**config.mk**
```make
export PLATFORM = ihp-sg13g2
export DESIGN_NAME = i2c_cmd_sequencer_flat
export DESIGN_NICKNAME = d
export VERILOG_FILES = /design/src/rtl/i2c_cmd_sequencer_if.sv /design/src/rtl/i2c_cmd_sequencer.sv /design/src/flat_wrapper.sv
export SDC_FILE = /design/constraint.sdc
export NUM_CORES = 1
export LEC_CHECK = 0
export BUFFER_PORTS_ARGS = -buffer_cell sg13g2_buf_2
export CORE_MARGIN = 20
export CORE_UTILIZATION = 55
export DETAILED_ROUTE_END_ITERATION = 16
export PLACE_DENSITY = 0.81
export SETUP_SLACK_MARGIN = 0.2
export SYNTH_ARGS = -nofsm -noshare
export SYNTH_HDL_FRONTEND = slang
export SYNTH_SLANG_ARGS = --single-unit
```
**constraint.sdc**
```tcl
create_clock -name clk_12m -period 1.8 [get_ports clk_12m]
set_input_delay 0.18 -clock clk_12m [delete_from_list [all_inputs] [get_ports clk_12m]]
set_output_delay 0.18 -clock clk_12m [all_outputs]
set_load 0.01 [all_outputs]
```
**src/rtl/i2c_cmd_sequencer_if.sv**
```systemverilog
// Table and I2C-core handshake bundle between the command sequencer, its ROM and
// i2c_master_logic.
interface i2c_cmd_sequencer_if #(
    parameter int IDX_W = 3
);
    logic [IDX_W-1:0] cmd_idx;
    logic [31:0]      cmd_word;
    logic [7:0]       i2c_config;
    logic [6:0]       i2c_dev_addr;
    logic [7:0]       i2c_reg_addr;
    logic [7:0]       i2c_reg_data;
    logic             i2c_start;
    logic             i2c_done;
    logic             i2c_nack;
    logic [7:0]       i2c_rd_data;

    modport master (
        output cmd_idx, i2c_config, i2c_dev_addr, i2c_reg_addr, i2c_reg_data, i2c_start,
        input  cmd_word, i2c_done, i2c_nack, i2c_rd_data
    );

    modport slave (
        input  cmd_idx, i2c_config, i2c_dev_addr, i2c_reg_addr, i2c_reg_data, i2c_start,
        output cmd_word, i2c_done, i2c_nack, i2c_rd_data
    );
endinterface

```
**src/rtl/i2c_cmd_sequencer.sv**
```systemverilog
// Walks a command table and drives each entry through the I2C master core with
// retry/timeout, post-write settle, read-back capture/compare and error reporting.
module i2c_cmd_sequencer #(
    parameter int NUM_CMDS    = 8,
    parameter int IDX_W       = 3,
    parameter int MAX_RETRY   = 3,
    parameter int TIMEOUT_CYC = 24000,
    parameter int WR_DLY_CYC  = 60000
) (
    input  logic             clk_12m,
    input  logic             rst_n,
    input  logic             seq_start,
    input  logic             seq_abort,
    i2c_cmd_sequencer_if.master bus,
    output logic [7:0]       rd_data,
    output logic             rd_valid,
    output logic [IDX_W-1:0] rd_idx,
    output logic             busy,
    output logic             seq_done,
    output logic             seq_err,
    output logic [IDX_W-1:0] err_idx,
    output logic [3:0]       state_debug
);
    localparam int CNT_MAX = (TIMEOUT_CYC > WR_DLY_CYC) ? TIMEOUT_CYC : WR_DLY_CYC;
    localparam int CNT_W   = $clog2(CNT_MAX + 1);
    localparam int RTY_W   = (MAX_RETRY > 0) ? $clog2(MAX_RETRY + 1) : 1;

    typedef enum logic [3:0] {
        S_IDLE   = 4'd0,
        S_FETCH  = 4'd1,
        S_LOAD   = 4'd2,
        S_ISSUE  = 4'd3,
        S_WAIT   = 4'd4,
        S_CHECK  = 4'd5,
        S_SETTLE = 4'd6,
        S_DONE   = 4'd7,
        S_ERR    = 4'd8
    } state_t;

    state_t           state;
    logic [CNT_W-1:0] cnt;
    logic [RTY_W-1:0] retry_cnt;
    logic [3:0]       mode_q;
    logic             verify_q;
    logic             done_q;
    logic             nack_q;
    logic [7:0]       rdb_q;

    logic [3:0] w_mode;
    logic       is_rd, is_wr, att_fail, last_cmd, can_retry, tmo_hit, dly_hit;
    logic       unused_rsvd;

    assign w_mode      = bus.cmd_word[31:28];
    assign unused_rsvd = ^bus.cmd_word[26:23];
    assign is_rd       = (mode_q == 4'h4) || (mode_q == 4'h6);
    assign is_wr       = (mode_q == 4'h1) || (mode_q == 4'h2) || (mode_q == 4'h3);
    // A timed-out attempt (no done captured) counts as a failure like a NACK.
    assign att_fail    = !done_q || nack_q || (is_rd && verify_q && (rdb_q != bus.i2c_reg_data));
    assign last_cmd    = (bus.cmd_idx == IDX_W'(NUM_CMDS - 1));
    assign can_retry   = (retry_cnt < RTY_W'(MAX_RETRY));
    assign tmo_hit     = (cnt == CNT_W'(TIMEOUT_CYC - 1));
    assign dly_hit     = (cnt == CNT_W'(WR_DLY_CYC - 1));
    assign state_debug = state;

    always_ff @(posedge clk_12m or negedge rst_n) begin
        if (!rst_n) begin
            state            <= S_IDLE;
            cnt              <= '0;
            retry_cnt        <= '0;
            mode_q           <= '0;
            verify_q         <= 1'b0;
            done_q           <= 1'b0;
            nack_q           <= 1'b0;
            rdb_q            <= '0;
            bus.cmd_idx      <= '0;
            bus.i2c_config   <= '0;
            bus.i2c_dev_addr <= '0;
            bus.i2c_reg_addr <= '0;
            bus.i2c_reg_data <= '0;
            bus.i2c_start    <= 1'b0;
            rd_data          <= '0;
            rd_valid         <= 1'b0;
            rd_idx           <= '0;
            busy             <= 1'b0;
            seq_done         <= 1'b0;
            seq_err          <= 1'b0;
            err_idx          <= '0;
        end else begin
            bus.i2c_start <= 1'b0;
            rd_valid      <= 1'b0;
            seq_done      <= 1'b0;
            if (seq_abort) begin
                state          <= S_IDLE;
                bus.i2c_config <= '0;
                busy           <= 1'b0;
            end else begin
                case (state)
                    S_IDLE: if (seq_start) begin
                        state       <= S_FETCH;
                        bus.cmd_idx <= '0;
                        retry_cnt   <= '0;
                        seq_err     <= 1'b0;
                        busy        <= 1'b1;
                    end
                    S_FETCH: state <= S_LOAD;
                    S_LOAD: begin
                        if (w_mode == 4'h0) begin
                            state          <= S_DONE;
                            seq_done       <= 1'b1;
                            busy           <= 1'b0;
                            bus.i2c_config <= '0;
                        end else begin
                            mode_q           <= w_mode;
                            verify_q         <= bus.cmd_word[27];
                            bus.i2c_config   <= {4'h0, w_mode};
                            bus.i2c_dev_addr <= bus.cmd_word[22:16];
                            bus.i2c_reg_addr <= bus.cmd_word[15:8];
                            bus.i2c_reg_data <= bus.cmd_word[7:0];
                            bus.i2c_start    <= 1'b1;
                            state            <= S_ISSUE;
                        end
                    end
                    S_ISSUE: begin
                        cnt    <= '0;
                        done_q <= 1'b0;
                        state  <= S_WAIT;
                    end
                    S_WAIT: begin
                        // done is tested first so it wins over a coincident timeout
                        if (bus.i2c_done) begin
                            done_q <= 1'b1;
                            nack_q <= bus.i2c_nack;
                            rdb_q  <= bus.i2c_rd_data;
                            state  <= S_CHECK;
                        end else if (tmo_hit) begin
                            done_q <= 1'b0;
                            state  <= S_CHECK;
                        end else begin
                            cnt <= cnt + CNT_W'(1);
                        end
                    end
                    S_CHECK: begin
                        if (done_q && is_rd) begin
                            rd_data  <= rdb_q;
                            rd_idx   <= bus.cmd_idx;
                            rd_valid <= 1'b1;
                        end
                        if (att_fail) begin
                            if (can_retry) begin
                                retry_cnt     <= retry_cnt + RTY_W'(1);
                                bus.i2c_start <= 1'b1;
                                state         <= S_ISSUE;
                            end else begin
                                state          <= S_ERR;
                                seq_err        <= 1'b1;
                                err_idx        <= bus.cmd_idx;
                                busy           <= 1'b0;
                                bus.i2c_config <= '0;
                            end
                        end else if (is_wr) begin
                            state          <= S_SETTLE;
                            cnt            <= '0;
                            bus.i2c_config <= '0;
                        end else if (last_cmd) begin
                            state          <= S_DONE;
                            seq_done       <= 1'b1;
                            busy           <= 1'b0;
                            bus.i2c_config <= '0;
                        end else begin
                            bus.cmd_idx <= bus.cmd_idx + IDX_W'(1);
                            retry_cnt   <= '0;
                            state       <= S_FETCH;
                        end
                    end
                    S_SETTLE: begin
                        if (!dly_hit) begin
                            cnt <= cnt + CNT_W'(1);
                        end else if (last_cmd) begin
                            state          <= S_DONE;
                            seq_done       <= 1'b1;
                            busy           <= 1'b0;
                            bus.i2c_config <= '0;
                        end else begin
                            bus.cmd_idx <= bus.cmd_idx + IDX_W'(1);
                            retry_cnt   <= '0;
                            state       <= S_FETCH;
                        end
                    end
                    S_DONE:  state <= S_IDLE;
                    S_ERR:   state <= S_IDLE;
                    default: state <= S_IDLE;
                endcase
            end
        end
    end
endmodule

```
**src/flat_wrapper.sv**
```systemverilog
// flat-port wrapper written by rule: the top's interface ports become plain ports
module i2c_cmd_sequencer_flat 
#(
    parameter int NUM_CMDS    = 8,
    parameter int IDX_W       = 3,
    parameter int MAX_RETRY   = 3,
    parameter int TIMEOUT_CYC = 24000,
    parameter int WR_DLY_CYC  = 60000
)
  (clk_12m, rst_n, seq_start, seq_abort, rd_data, rd_valid, rd_idx, busy, seq_done, seq_err, err_idx, state_debug, bus_cmd_idx, bus_i2c_config, bus_i2c_dev_addr, bus_i2c_reg_addr, bus_i2c_reg_data, bus_i2c_start, bus_cmd_word, bus_i2c_done, bus_i2c_nack, bus_i2c_rd_data);
  i2c_cmd_sequencer_if #(.IDX_W(IDX_W)) bus_i ();
  input  logic clk_12m;
  input  logic rst_n;
  input  logic seq_start;
  input  logic seq_abort;
  output logic [7:0] rd_data;
  output logic rd_valid;
  output logic [IDX_W-1:0] rd_idx;
  output logic busy;
  output logic seq_done;
  output logic seq_err;
  output logic [IDX_W-1:0] err_idx;
  output logic [3:0] state_debug;
  output wire logic [$bits(bus_i.cmd_idx)-1:0] bus_cmd_idx;
  output wire logic [$bits(bus_i.i2c_config)-1:0] bus_i2c_config;
  output wire logic [$bits(bus_i.i2c_dev_addr)-1:0] bus_i2c_dev_addr;
  output wire logic [$bits(bus_i.i2c_reg_addr)-1:0] bus_i2c_reg_addr;
  output wire logic [$bits(bus_i.i2c_reg_data)-1:0] bus_i2c_reg_data;
  output wire logic [$bits(bus_i.i2c_start)-1:0] bus_i2c_start;
  input wire logic [$bits(bus_i.cmd_word)-1:0] bus_cmd_word;
  input wire logic [$bits(bus_i.i2c_done)-1:0] bus_i2c_done;
  input wire logic [$bits(bus_i.i2c_nack)-1:0] bus_i2c_nack;
  input wire logic [$bits(bus_i.i2c_rd_data)-1:0] bus_i2c_rd_data;
  assign bus_cmd_idx = bus_i.cmd_idx;
  assign bus_i2c_config = bus_i.i2c_config;
  assign bus_i2c_dev_addr = bus_i.i2c_dev_addr;
  assign bus_i2c_reg_addr = bus_i.i2c_reg_addr;
  assign bus_i2c_reg_data = bus_i.i2c_reg_data;
  assign bus_i2c_start = bus_i.i2c_start;
  assign bus_i.cmd_word = bus_cmd_word;
  assign bus_i.i2c_done = bus_i2c_done;
  assign bus_i.i2c_nack = bus_i2c_nack;
  assign bus_i.i2c_rd_data = bus_i2c_rd_data;
  i2c_cmd_sequencer #(.NUM_CMDS(NUM_CMDS), .IDX_W(IDX_W), .MAX_RETRY(MAX_RETRY), .TIMEOUT_CYC(TIMEOUT_CYC), .WR_DLY_CYC(WR_DLY_CYC)) u_core (.clk_12m(clk_12m), .rst_n(rst_n), .seq_start(seq_start), .seq_abort(seq_abort), .bus(bus_i), .rd_data(rd_data), .rd_valid(rd_valid), .rd_idx(rd_idx), .busy(busy), .seq_done(seq_done), .seq_err(seq_err), .err_idx(err_idx), .state_debug(state_debug));
endmodule
```
==> metrics.md, run 1 <==
| Metric | Value |
|---|---|
| Status | finished, violations left |
| Failing checks | fanout limit |
| # DRC | 0 |
| Crit path kind | register to register |
| Antenna cells | 0 |
| Via count | 4053 |
| HP Class | input port to register |
| Top cells by area, synth | dfrbpq_1 (52%), mux2_1 (10%), o21ai_1 (4.1%), nor3_1 (3.0%), nand2_1 (2.6%) |
| Reg2reg path depth | 8 |
| Pins over their slew limit | 0 |
| Hold_ws | 0.0265 ns |
| Yosys warnings | 1 |
| DP Cell Count | 591 |
| Top FF cell, synth | dfrbpq_1 |
| Post-route ant nets | 0 |
| Routed WL | 17.6 mm |
| DRT Pass-1 Iters | 4 |
| GRT overflow | 0 |
| Initial Util | 56.7% |
| Max-fanout violation count | 1 |
| Post-Syn Instances | 477 |
| Die area | 27000 µm² |
| Yosys reg bits | 90 |
| Count of cell types in the netlist | 34 |
| First-pass GRT wire length | 27.4 mm |
| Clock latency on the worst-skew pair | 0.33 ns |
| Count leader, synth | dfrbpq_1 |
| Vias per cell | 6.47 |
| Routed wire per std cell | 28.2 µm |
| Worst VDD drop | 12.1 mV |
| RSZ-0062 raised after global routing | true |
| Critical path capture point | u_core.cnt[4] |
| H-tree levels | 4 |
| DRT iter0 DRCs | 287 |
| RR Startpoint | u_core.cnt[0] |
| CTS root buffer | buf_4 |
| Final period util | 85.6% |
| Nets | 668 |
| CTS tree | built |
| Top cells by count, synth | dfrbpq_1 (90), mux2_1 (48), o21ai_1 (38) |
| Sequential area share after synthesis | 51.9% |
| RePlAce Congestion | 0.515 |
| Final cell count without fillers | 626 |
| Total track usage | 8.84% |
| CTS hold repair buffers | 0 |
| Avg Inst Size Synth | 17.8 µm² |
| Worst slew pin tran | 0.359 ns |
| Core area | 15000 µm² |
| Std cell rows | 32 |
| R2r setup slk | 0.26 ns |
| Post-synth top area cell | dfrbpq_1 |
| Crit path max fanout | 8 |
| Clock Path Buffers | 2 |
| Die height | 164 µm |
| Fmax achieved | 649 MHz |
| Final Hold Fails | 0 |
| Mapped Area | 8490 µm² |
| Crit path capture type | register |
| Tapcell count | 0 |
| IO Pins | 103 |
| Crit path launch type | register |
| Antenna violations before repair | 0 |
| IO Port Bufs | 98 |
| Area growth from synthesis to layout | 17.0% |
| Vias in the first global route | 4072 |
| Num CTS Buffers | 17 |
| Die width | 164 µm |
| Power density over the cells | 596 nW/µm² |
| Final min period | 1.54 ns |
| CP Launch Point | u_core.cnt[0] |
| Yosys top cell area share | 51.9% |
| Setup TNS | 0 ns |
| Max-slew headroom | 85.7% |
| Share of cells above drive strength 1 | 22.5% |
| FILL cells | 713 |
| Reg2reg end | u_core.cnt[4] |
| Syn_nets | 523 |
| Worst EP required | 1.98 ns |
| Leakage | 379 nW |
| Max-Cap Viols | 0 |
| Arrival time at the worst endpoint | 1.72 ns |
| Clock slew at the register clock pins of the worst setup and hold paths | 0.03 ns |
| Skew final | 0.00885 ns |
| HPWL Detailed | 13.7 mm |
| Final setup vio count | 0 |
| Maximum number of pins on one net before global-route repair | 17 |
| Clock sink total | 90 |
per-stage QoR:
step	util (%)	total power, mW	worst slack, ns	instance area, µm²
after floorplan	-	4.25	0.459	8490
after global placement	62.7	4.67	0.216	9390
after detailed placement	62.7	4.72	0.176	9390
after CTS	65.8	5.93	0.203	9850
after global routing	66.3	6.15	0.163	9930
final	66.3	5.91	0.259	9930
cell type report:
| type | count | area (µm²) | area share, % |
|---|---|---|---|
| clock buffer | 17 | 392 | 3.95 |
| clock inverter | 6 | 32.7 | 0.329 |
| inverter | 31 | 169 | 1.70 |
| multi-input combinational | 324 | 3570 | 36.0 |
| sequential | 90 | 4410 | 44.4 |
| timing repair buffer | 158 | 1350 | 13.6 |
critical path, stage by stage (launching register included):
cell and delay [ns]:
dfrbpq_1 0.26, nand3_1 0.17, nor4_2 0.27, nand3_1 0.21
nand4_1 0.07, buf_2 0.10, buf_2 0.13, nor3_1 0.06
o21ai_1 0.13
kinds of logic after synthesis:
family	after synthesis	share of synthesized area (%)
multiplexers	48	10.3
AND/OR/NAND/NOR	192	21.6
AO/OA/AOI/OAI	76	8.91
flip-flops	90	51.9
XOR/XNOR	8	1.37
buffers and inverters	63	5.94
sequential cells by signal (all words and copies together), names as in the netlist:
| name | flops |
|---|---|
| u_core.verify_q | 1 |
| u_core.bus.i2c_reg_data | 8 |
| u_core.bus.i2c_config | 8 |
| u_core.rd_data | 8 |
| u_core.seq_done | 1 |
| u_core.rd_valid | 1 |
| u_core.mode_q | 4 |
| u_core.rdb_q | 8 |
| u_core.bus.i2c_reg_addr | 8 |
| u_core.bus.i2c_start | 1 |
| u_core.cnt | 16 |
| u_core.retry_cnt | 2 |
| u_core.nack_q | 1 |
| u_core.busy | 1 |
| u_core.seq_err | 1 |
| u_core.rd_idx | 3 |
| u_core.state_debug | 4 |
| u_core.bus.cmd_idx | 3 |
| u_core.err_idx | 3 |
| u_core.done_q | 1 |
| u_core.bus.i2c_dev_addr | 7 |
metal layers:
layer	GRT usage, %	routed length [µm]	vias up
Metal3	13.3	7660	132
Metal2	23.2	9360	1878
Metal4	0	555	6
Metal1	-	-	2037
Metal5	0	49	-
power breakdown:
part / total (mW) / switching [mW] / internal, mW
sequential: 3.69 / 0.290 / 3.40
clock: 1.19 / 0.510 / 0.680
combinational: 1.04 / 0.522 / 0.513
total: 5.91 / 1.32 / 4.59
placed cells by master (no fill, tap or decap), drive strengths merged:
cell type	Yosys	final
or4	2	2
nand3b	4	4
nand3	23	23
and4	2	2
inv	31	37
o21ai	38	38
or3	1	1
nor3	29	29
nand2b	14	14
nor2	30	30
a221oi	6	6
xor2	8	8
a21o	4	4
and2	12	12
buf	32	175
dfrbpq	90	90
nor4	12	12
or2	6	6
nand4	18	18
a21oi	23	23
nand2	30	30
a22oi	5	5
nor2b	6	6
mux2	48	48
and3	3	3
how the worst min path moves through the flow:
stage,startpoint,to,depth (start not counted)
after global routing,bus_cmd_word[29],u_core.bus.i2c_config[1],3
final,bus_cmd_word[28],u_core.bus.i2c_config[0],3
after CTS,bus_cmd_word[28],u_core.bus.i2c_config[0],3
after floorplan,rst_n,u_core.bus.cmd_idx[0],0
after global placement,u_core.bus.i2c_config[4],u_core.bus.i2c_config[4],2
after detailed placement,u_core.bus.i2c_config[5],u_core.bus.i2c_config[5],2
repair_timing:
action / CTS / global route
pin swaps: 2 / 4
gates resized for setup: 0 / 6
setup endpoints to repair: 13 / 27
setup buffers: 4 / 8
Power figures use the tool's default switching activity.
==> run 2, diff against run 1 <==
--- a/config.mk
+++ b/config.mk
@@ -8,6 +8,7 @@
 export BUFFER_PORTS_ARGS = -buffer_cell sg13g2_buf_2
 export CORE_MARGIN = 20
 export CORE_UTILIZATION = 55
+export CTS_BUF_LIST = sg13g2_buf_16
 export DETAILED_ROUTE_END_ITERATION = 16
 export PLACE_DENSITY = 0.81
 export SETUP_SLACK_MARGIN = 0.2
==> run 2 against run 1 <==
Compared with the run above:
- the flow still finishes with violations (fanout limit)
- combinational power is essentially flat
- flip-flop and latch count is the same
- clock power grew 67%
- sequential share of layout area shrank 2.0 points
- critical endpoint is now u_core.bus.i2c_config[2]
- highest routed layer unchanged
==> metrics.md, run 2 (synthesized netlist as in run 1, its figures left out) <==
| Metric | Value |
|---|---|
| Sw frac | 21.6% (was 22.4%) |
| Multi-input logic area | 3580 µm² (was 3570 µm²) |
| Clock slew at the register clock pins of the worst setup and hold paths | 0.02 ns (was 0.03 ns) |
| # DRC | 0 (unchanged) |
| Switching power total | 1.46 mW (was 1.32 mW) |
| Area growth from synthesis to layout | 22.5% (was 17.0%) |
| Clock latency on the worst-skew pair | 0.22 ns (was 0.33 ns) |
| Worst-path cell chain | nand3_1, nor4_2, buf_1, a21oi_2, or2_1, a221oi_1, buf_2, o21ai_1 (was nand3_1, nor4_2, nand3_1, nand4_1, buf_2, buf_2, nor3_1, o21ai_1) |
| Routed WL | 18.4 mm (was 17.6 mm) |
| Biggest register | u_core.cnt (unchanged) |
| Internal cell power | 5.30 mW (was 4.59 mW) |
| Status | finished, violations left (unchanged) |
| Worst path bufs/invs | 2 (unchanged) |
| Delay-heaviest family, CP | simple AND/OR/NAND/NOR gates (unchanged) |
| Slowest cell on crit path | dfrbpq_1 (was nor4_2) |
| Final cell count without fillers | 632 (was 626) |
| CTS root buffer | buf_16 (was buf_4) |
| Die width | 164 µm (unchanged) |
| IO Port Bufs | 98 (unchanged) |
| Core area | 15000 µm² (unchanged) |
| Share of cells above drive strength 1 | 23.4% (was 22.5%) |
| Crit path kind | register to register (unchanged) |
| HPWL Detailed | 13.7 mm (unchanged) |
| RePlAce Congestion | 0.515 (unchanged) |
| Post-route ant nets | 0 (unchanged) |
| RSZ-0062 raised after global routing | true (unchanged) |
| Number of flip-flops in the largest register | 16 (unchanged) |
| FILL cells | 654 (was 713) |
| CTS tree | built (unchanged) |
| Initial Util | 56.7% (unchanged) |
| Clock Path Buffers | 2 (unchanged) |
| Max-slew headroom | 86.1% (was 85.7%) |
| Skew final | 0.0199 ns (was 0.00885 ns) |
| Pre-CTS setup slack | 0.176 ns (unchanged) |
| Crit path launch type | register (unchanged) |
| Max-Cap Viols | 0 (unchanged) |
| Vias in the first global route | 4095 (was 4072) |
| Worst VDD drop | 13.8 mV (was 12.1 mV) |
| Worst slew pin tran | 0.348 ns (was 0.359 ns) |
| Finished layout cell area | 10400 µm² (was 9930 µm²) |
| Final min period | 1.57 ns (was 1.54 ns) |
| Total track usage | 9.11% (was 8.84%) |
| Setup ws final | 0.226 ns (was 0.259 ns) |
| Arrival time at the worst endpoint | 1.66 ns (was 1.72 ns) |
| Gate power share | 15.8% (was 17.5%) |
| Die height | 164 µm (unchanged) |
| Power density over the cells | 650 nW/µm² (was 596 nW/µm²) |
| Maximum number of pins on one net before global-route repair | 17 (unchanged) |
| Clock Power Share | 29.5% (was 20.1%) |
| DRT iter0 DRCs | 360 (was 287) |
| Num CTS Buffers | 17 (unchanged) |
| H-tree levels | 4 (unchanged) |
| Antenna cells | 0 (unchanged) |
| IO Pins | 103 (unchanged) |
| HP Class | input port to register (unchanged) |
| Antenna violations before repair | 0 (unchanged) |
| Pins over their slew limit | 0 (unchanged) |
| CTS hold repair buffers | 0 (unchanged) |
| Via count | 4144 (was 4053) |
| GRT overflow | 0 (unchanged) |
| Die area | 27000 µm² (unchanged) |
| Hold_ws | 0.147 ns (was 0.0265 ns) |
| Commonest non-fill, non-tap cell in the layout | buf_2 (unchanged) |
| FF+latch area | 4410 µm² (about the same) |
| Std cell rows | 32 (unchanged) |
| First-pass GRT wire length | 28.0 mm (was 27.4 mm) |
| Fmax achieved | 635 MHz (was 649 MHz) |
| Crit path max fanout | 8 (unchanged) |
| Sequential Power Share | 54.7% (was 62.4%) |
| DP Cell Count | 591 (unchanged) |
| Setup TNS | 0 ns (unchanged) |
| Final Core Density | 69.4% (was 66.3%) |
| Nets | 674 (was 668) |
| Crit path capture type | register (unchanged) |
| Max-fanout violation count | 1 (unchanged) |
| Failing checks | fanout limit (unchanged) |
| Clock sink total | 90 (unchanged) |
| Vias per cell | 6.56 (was 6.47) |
| Design Power | 6.76 mW (was 5.91 mW) |
| Tapcell count | 0 (unchanged) |
| Most frequent cells in the layout | buf_2 (110), dfrbpq_1 (87), buf_1 (49), mux2_1 (48), o21ai_1 (38) (was buf_2 (112), dfrbpq_1 (90), mux2_1 (48), buf_1 (46), o21ai_1 (38)) |
| Area after DPL | 9390 µm² (unchanged) |
| Worst EP required | 1.89 ns (was 1.98 ns) |
| Final Hold Fails | 0 (unchanged) |
| Leakage | 368 nW (was 379 nW) |
| Final period util | 87.5% (was 85.6%) |
| Routed wire per std cell | 29.2 µm (was 28.2 µm) |
| DRT Pass-1 Iters | 5 (was 4) |
| Final setup vio count | 0 (unchanged) |
| Max incr delay on CP | 0.26 ns (was 0.27 ns) |
-- run 2: final cells by class --
class	count	share of cell area (%)
clock buffer	17	7.41
clock inverter	6	0.314
inverter	31	1.62
multi-input combinational	324	34.4
sequential	90	42.4
timing repair buffer	164	13.8
-- run 2: layer usage --
| layer | wire length (µm) | vias up | GRT usage, % |
|---|---|---|---|
| Metal5 | 4 | - | 0 |
| Metal4 | 888 | 4 | 0.0171 |
| Metal3 | 7910 | 172 | 13.8 |
| Metal2 | 9630 | 1914 | 23.9 |
| Metal1 | - | 2054 | - |
-- run 2: power by group through the flow --
stage / Clock [mW] / Sequential (mW) / Combinational, mW
floorplan: 0 / 3.68 / 0.570
global placement: 0 / 3.68 / 0.985
detailed placement: 0 / 3.71 / 1.01
CTS: 2.01 / 3.70 / 1.06
global route: 2.08 / 3.74 / 1.17
finish: 1.99 / 3.70 / 1.07
-- run 2: tightest hold or removal path: stages --
cell,delay (ns)
buf_2,0.07
nand2_1,0.04
o21ai_1,0.04
-- run 2: timing repair --
action	in CTS	in global routing
setup buffers	5	13
pin swaps	3	11
setup endpoints to repair	21	27
gates resized for setup	0	18
-- run 2: final timing paths --
check / from / end / slack, ns / cells after the start
worst max-delay path: u_core.cnt[0] / u_core.bus.i2c_config[2] / 0.23 / 8
worst min-delay path: bus_cmd_word[28] / u_core.bus.i2c_config[0] / 0.15 / 3
worst max register to register: u_core.cnt[0] / u_core.bus.i2c_config[2] / 0.23 / 8
worst min register to register: u_core.bus.i2c_config[7] / u_core.bus.i2c_config[7] / 0.28 / 2
max in group asynchronous: rst_n / u_core.bus.i2c_config[0] / 1.09 / 3
min in group asynchronous: rst_n / u_core.cnt[6] / 0.35 / 2
==> run 3, diff against run 2 <==
==> constraint.sdc (replaced) <==
create_clock -name clk_12m -period 1.8 [get_ports clk_12m]
set_input_delay 0.54 -clock clk_12m [delete_from_list [all_inputs] [get_ports clk_12m]]
set_output_delay 0.54 -clock clk_12m [all_outputs]
set_load 0.01 [all_outputs]
==> run 3 against run 2 <==
Compared with the run above:
- register-to-register slack improved by 0.03 ns
- critical path depth unchanged
- the run still ends with fanout limit unresolved
- clock skew shrank 0.0094 ns
- die area unchanged
- clock power about the same
- largest power group unchanged
- critical endpoint is now u_core.bus.i2c_config[6]
- sequential power barely moved
==> metrics.md, run 3 (synthesized netlist as in run 1, its figures left out) <==
| Metric | Value |
|---|---|
| Vias per cell | 6.51 (was 6.56) |
| # DRC | 0 (unchanged) |
| Max-slew headroom | 87.4% (was 86.1%) |
| CTS hold repair buffers | 0 (unchanged) |
| Maximum number of pins on one net before global-route repair | 17 (unchanged) |
| RSZ-0062 raised after global routing | true (unchanged) |
| Area after DPL | 9420 µm² (was 9390 µm²) |
| Die area | 27000 µm² (unchanged) |
| Setup TNS | 0 ns (unchanged) |
| IO Pins | 103 (unchanged) |
| Crit path kind | register to register (unchanged) |
| CTS root buffer | buf_16 (unchanged) |
| Vias in the first global route | 4095 (unchanged) |
| Area growth from synthesis to layout | 21.9% (was 22.5%) |
| Power density over the cells | 649 nW/µm² (was 650 nW/µm²) |
| CTS tree | built (unchanged) |
| Core area | 15000 µm² (unchanged) |
| Metal4 wire len | 803 µm (was 888 µm) |
| Via count | 4093 (was 4144) |
| HPWL Detailed | 13.2 mm (was 13.7 mm) |
| Pins over their slew limit | 0 (unchanged) |
| First-pass GRT wire length | 27.4 mm (was 28.0 mm) |
| Number of flip-flops in the largest register | 16 (unchanged) |
| Worst slew pin tran | 0.315 ns (was 0.348 ns) |
| Initial Util | 56.7% (unchanged) |
| H-tree levels | 4 (unchanged) |
| Num CTS Buffers | 17 (unchanged) |
| DRT iter0 DRCs | 317 (was 360) |
| Routed WL | 17.6 mm (was 18.4 mm) |
| Share of cells above drive strength 1 | 23.2% (was 23.4%) |
| Most frequent cells in the layout | buf_2 (112), dfrbpq_1 (90), mux2_1 (48), buf_1 (48), o21ai_1 (38) (was buf_2 (110), dfrbpq_1 (87), buf_1 (49), mux2_1 (48), o21ai_1 (38)) |
| Antenna cells | 0 (unchanged) |
| Biggest register | u_core.cnt (unchanged) |
| Std cell rows | 32 (unchanged) |
| DRT Pass-1 Iters | 5 (unchanged) |
| Crit path capture type | register (unchanged) |
| Total track usage | 8.85% (was 9.11%) |
| Final min period | 1.55 ns (was 1.57 ns) |
| Max-fanout violation count | 1 (unchanged) |
| Status | finished, violations left (unchanged) |
| Die width | 164 µm (unchanged) |
| Clock latency on the worst-skew pair | 0.22 ns (about the same) |
| Clock sink total | 90 (unchanged) |
| Gate power share | 15.4% (was 15.8%) |
| Clock Power Share | 29.6% (was 29.5%) |
| Post-route ant nets | 0 (unchanged) |
| DP Cell Count | 594 (was 591) |
| Sw frac | 21.2% (was 21.6%) |
| IO Port Bufs | 98 (unchanged) |
| Final period util | 85.8% (was 87.5%) |
| Final Hold Fails | 0 (unchanged) |
| RePlAce Congestion | 0.512 (was 0.515) |
| Tapcell count | 0 (unchanged) |
| Leakage | 369 nW (was 368 nW) |
| Nets | 671 (was 674) |
| HP Class | register to register (was input port to register) |
| Skew final | 0.0106 ns (was 0.0199 ns) |
| Failing checks | fanout limit (unchanged) |
| Worst EP required | 1.86 ns (was 1.89 ns) |
| Fmax achieved | 647 MHz (was 635 MHz) |
| Crit path launch type | register (unchanged) |
| Arrival time at the worst endpoint | 1.61 ns (was 1.66 ns) |
| Finished layout cell area | 10300 µm² (was 10400 µm²) |
| Internal cell power | 5.29 mW (was 5.30 mW) |
| Crit path max fanout | 8 (unchanged) |
| Final setup vio count | 0 (unchanged) |
| Clock Path Buffers | 2 (unchanged) |
| Hold_ws | 0.278 ns (was 0.147 ns) |
| Antenna violations before repair | 0 (unchanged) |
| Final cell count without fillers | 629 (was 632) |
| Worst VDD drop | 13.7 mV (was 13.8 mV) |
| Max-Cap Viols | 0 (unchanged) |
| Switching power total | 1.42 mW (was 1.46 mW) |
| Die height | 164 µm (unchanged) |
| GRT overflow | 0 (unchanged) |
| Wl on Metal2 | 9.02 mm (was 9.63 mm) |
| Sequential Power Share | 55.0% (was 54.7%) |
| Commonest non-fill, non-tap cell in the layout | buf_2 (unchanged) |
| Clock slew at the register clock pins of the worst setup and hold paths | 0.02 ns (about the same) |
| Top sig layer | Metal5 (unchanged) |
| DR WL Metal3 | 7.78 mm (was 7.91 mm) |
| Routed wire per std cell | 28.0 µm (was 29.2 µm) |
## run 3: changes by cell type in the layout (fill, tap and decap cells not counted), sizes merged
cell / previous run / this run
buf: 181 / 178
## run 3: power groups by stage
| stage | combinational [mW] | sequential, mW | clock [mW] |
|---|---|---|---|
| floorplan | 0.570 | 3.68 | 0 |
| global route | 1.13 | 3.74 | 2.08 |
| finish | 1.03 | 3.69 | 1.98 |
| CTS | 1.02 | 3.69 | 2.01 |
| detailed placement | 0.999 | 3.71 | 0 |
| global placement | 0.983 | 3.69 | 0 |
## run 3: area by class of cell
type	count	area [µm²]
flip-flops and latches	90	4410
fillers	666	4630
multi-input cells	324	3590
inverters	31	169
clock buffers	17	771
repair buffers	161	1380
clock inverters	6	32.7
## run 3: worst paths after layout
check                                    startpoint                    endpoint  slack (ns)  depth (start not counted)
max                           u_core.state_debug[1]    u_core.bus.i2c_config[6]        0.25                          8
min                        u_core.bus.i2c_config[4]    u_core.bus.i2c_config[4]        0.28                          2
max reg2reg                   u_core.state_debug[1]    u_core.bus.i2c_config[6]        0.25                          8
min reg2reg                u_core.bus.i2c_config[4]    u_core.bus.i2c_config[4]        0.28                          2
max in group asynchronous                     rst_n  u_core.bus.i2c_reg_data[4]        0.79                          3
min in group asynchronous                     rst_n               u_core.cnt[1]        0.55                          1
## run 3: layer usage
layer	vias up	global-route usage, %
Metal1	2045	-
Metal2	1892	22.9
Metal3	154	13.5
Metal4	2	0.0684
Metal5	-	0
## run 3: metrics by stage
step           worst slack (ns)  power [mW]  utilization, %
2_1_floorplan             0.416        4.25               -
3_3_place_gp              0.166        4.67            62.9
3_5_place_dp              0.140        4.70            62.9
4_1_cts                   0.240        6.72            68.5
5_1_grt                   0.171        6.95            69.1
6_report                  0.255        6.71            69.1
## run 3: worst max-delay path, stage by stage, from the launching register on
cell,delay (ns)
dfrbpq_1,0.26
buf_1,0.16
nor2b_1,0.23
nand2_1,0.14
a21oi_2,0.17
or2_1,0.12
a221oi_1,0.05
buf_2,0.15
nor3_1,0.11
## run 3: timing repair
action | CTS | global route
setup endpoints to repair | 13 | 31
gates resized for setup | 1 | 7
setup buffers | 3 | 9
pin swaps | 2 | 6
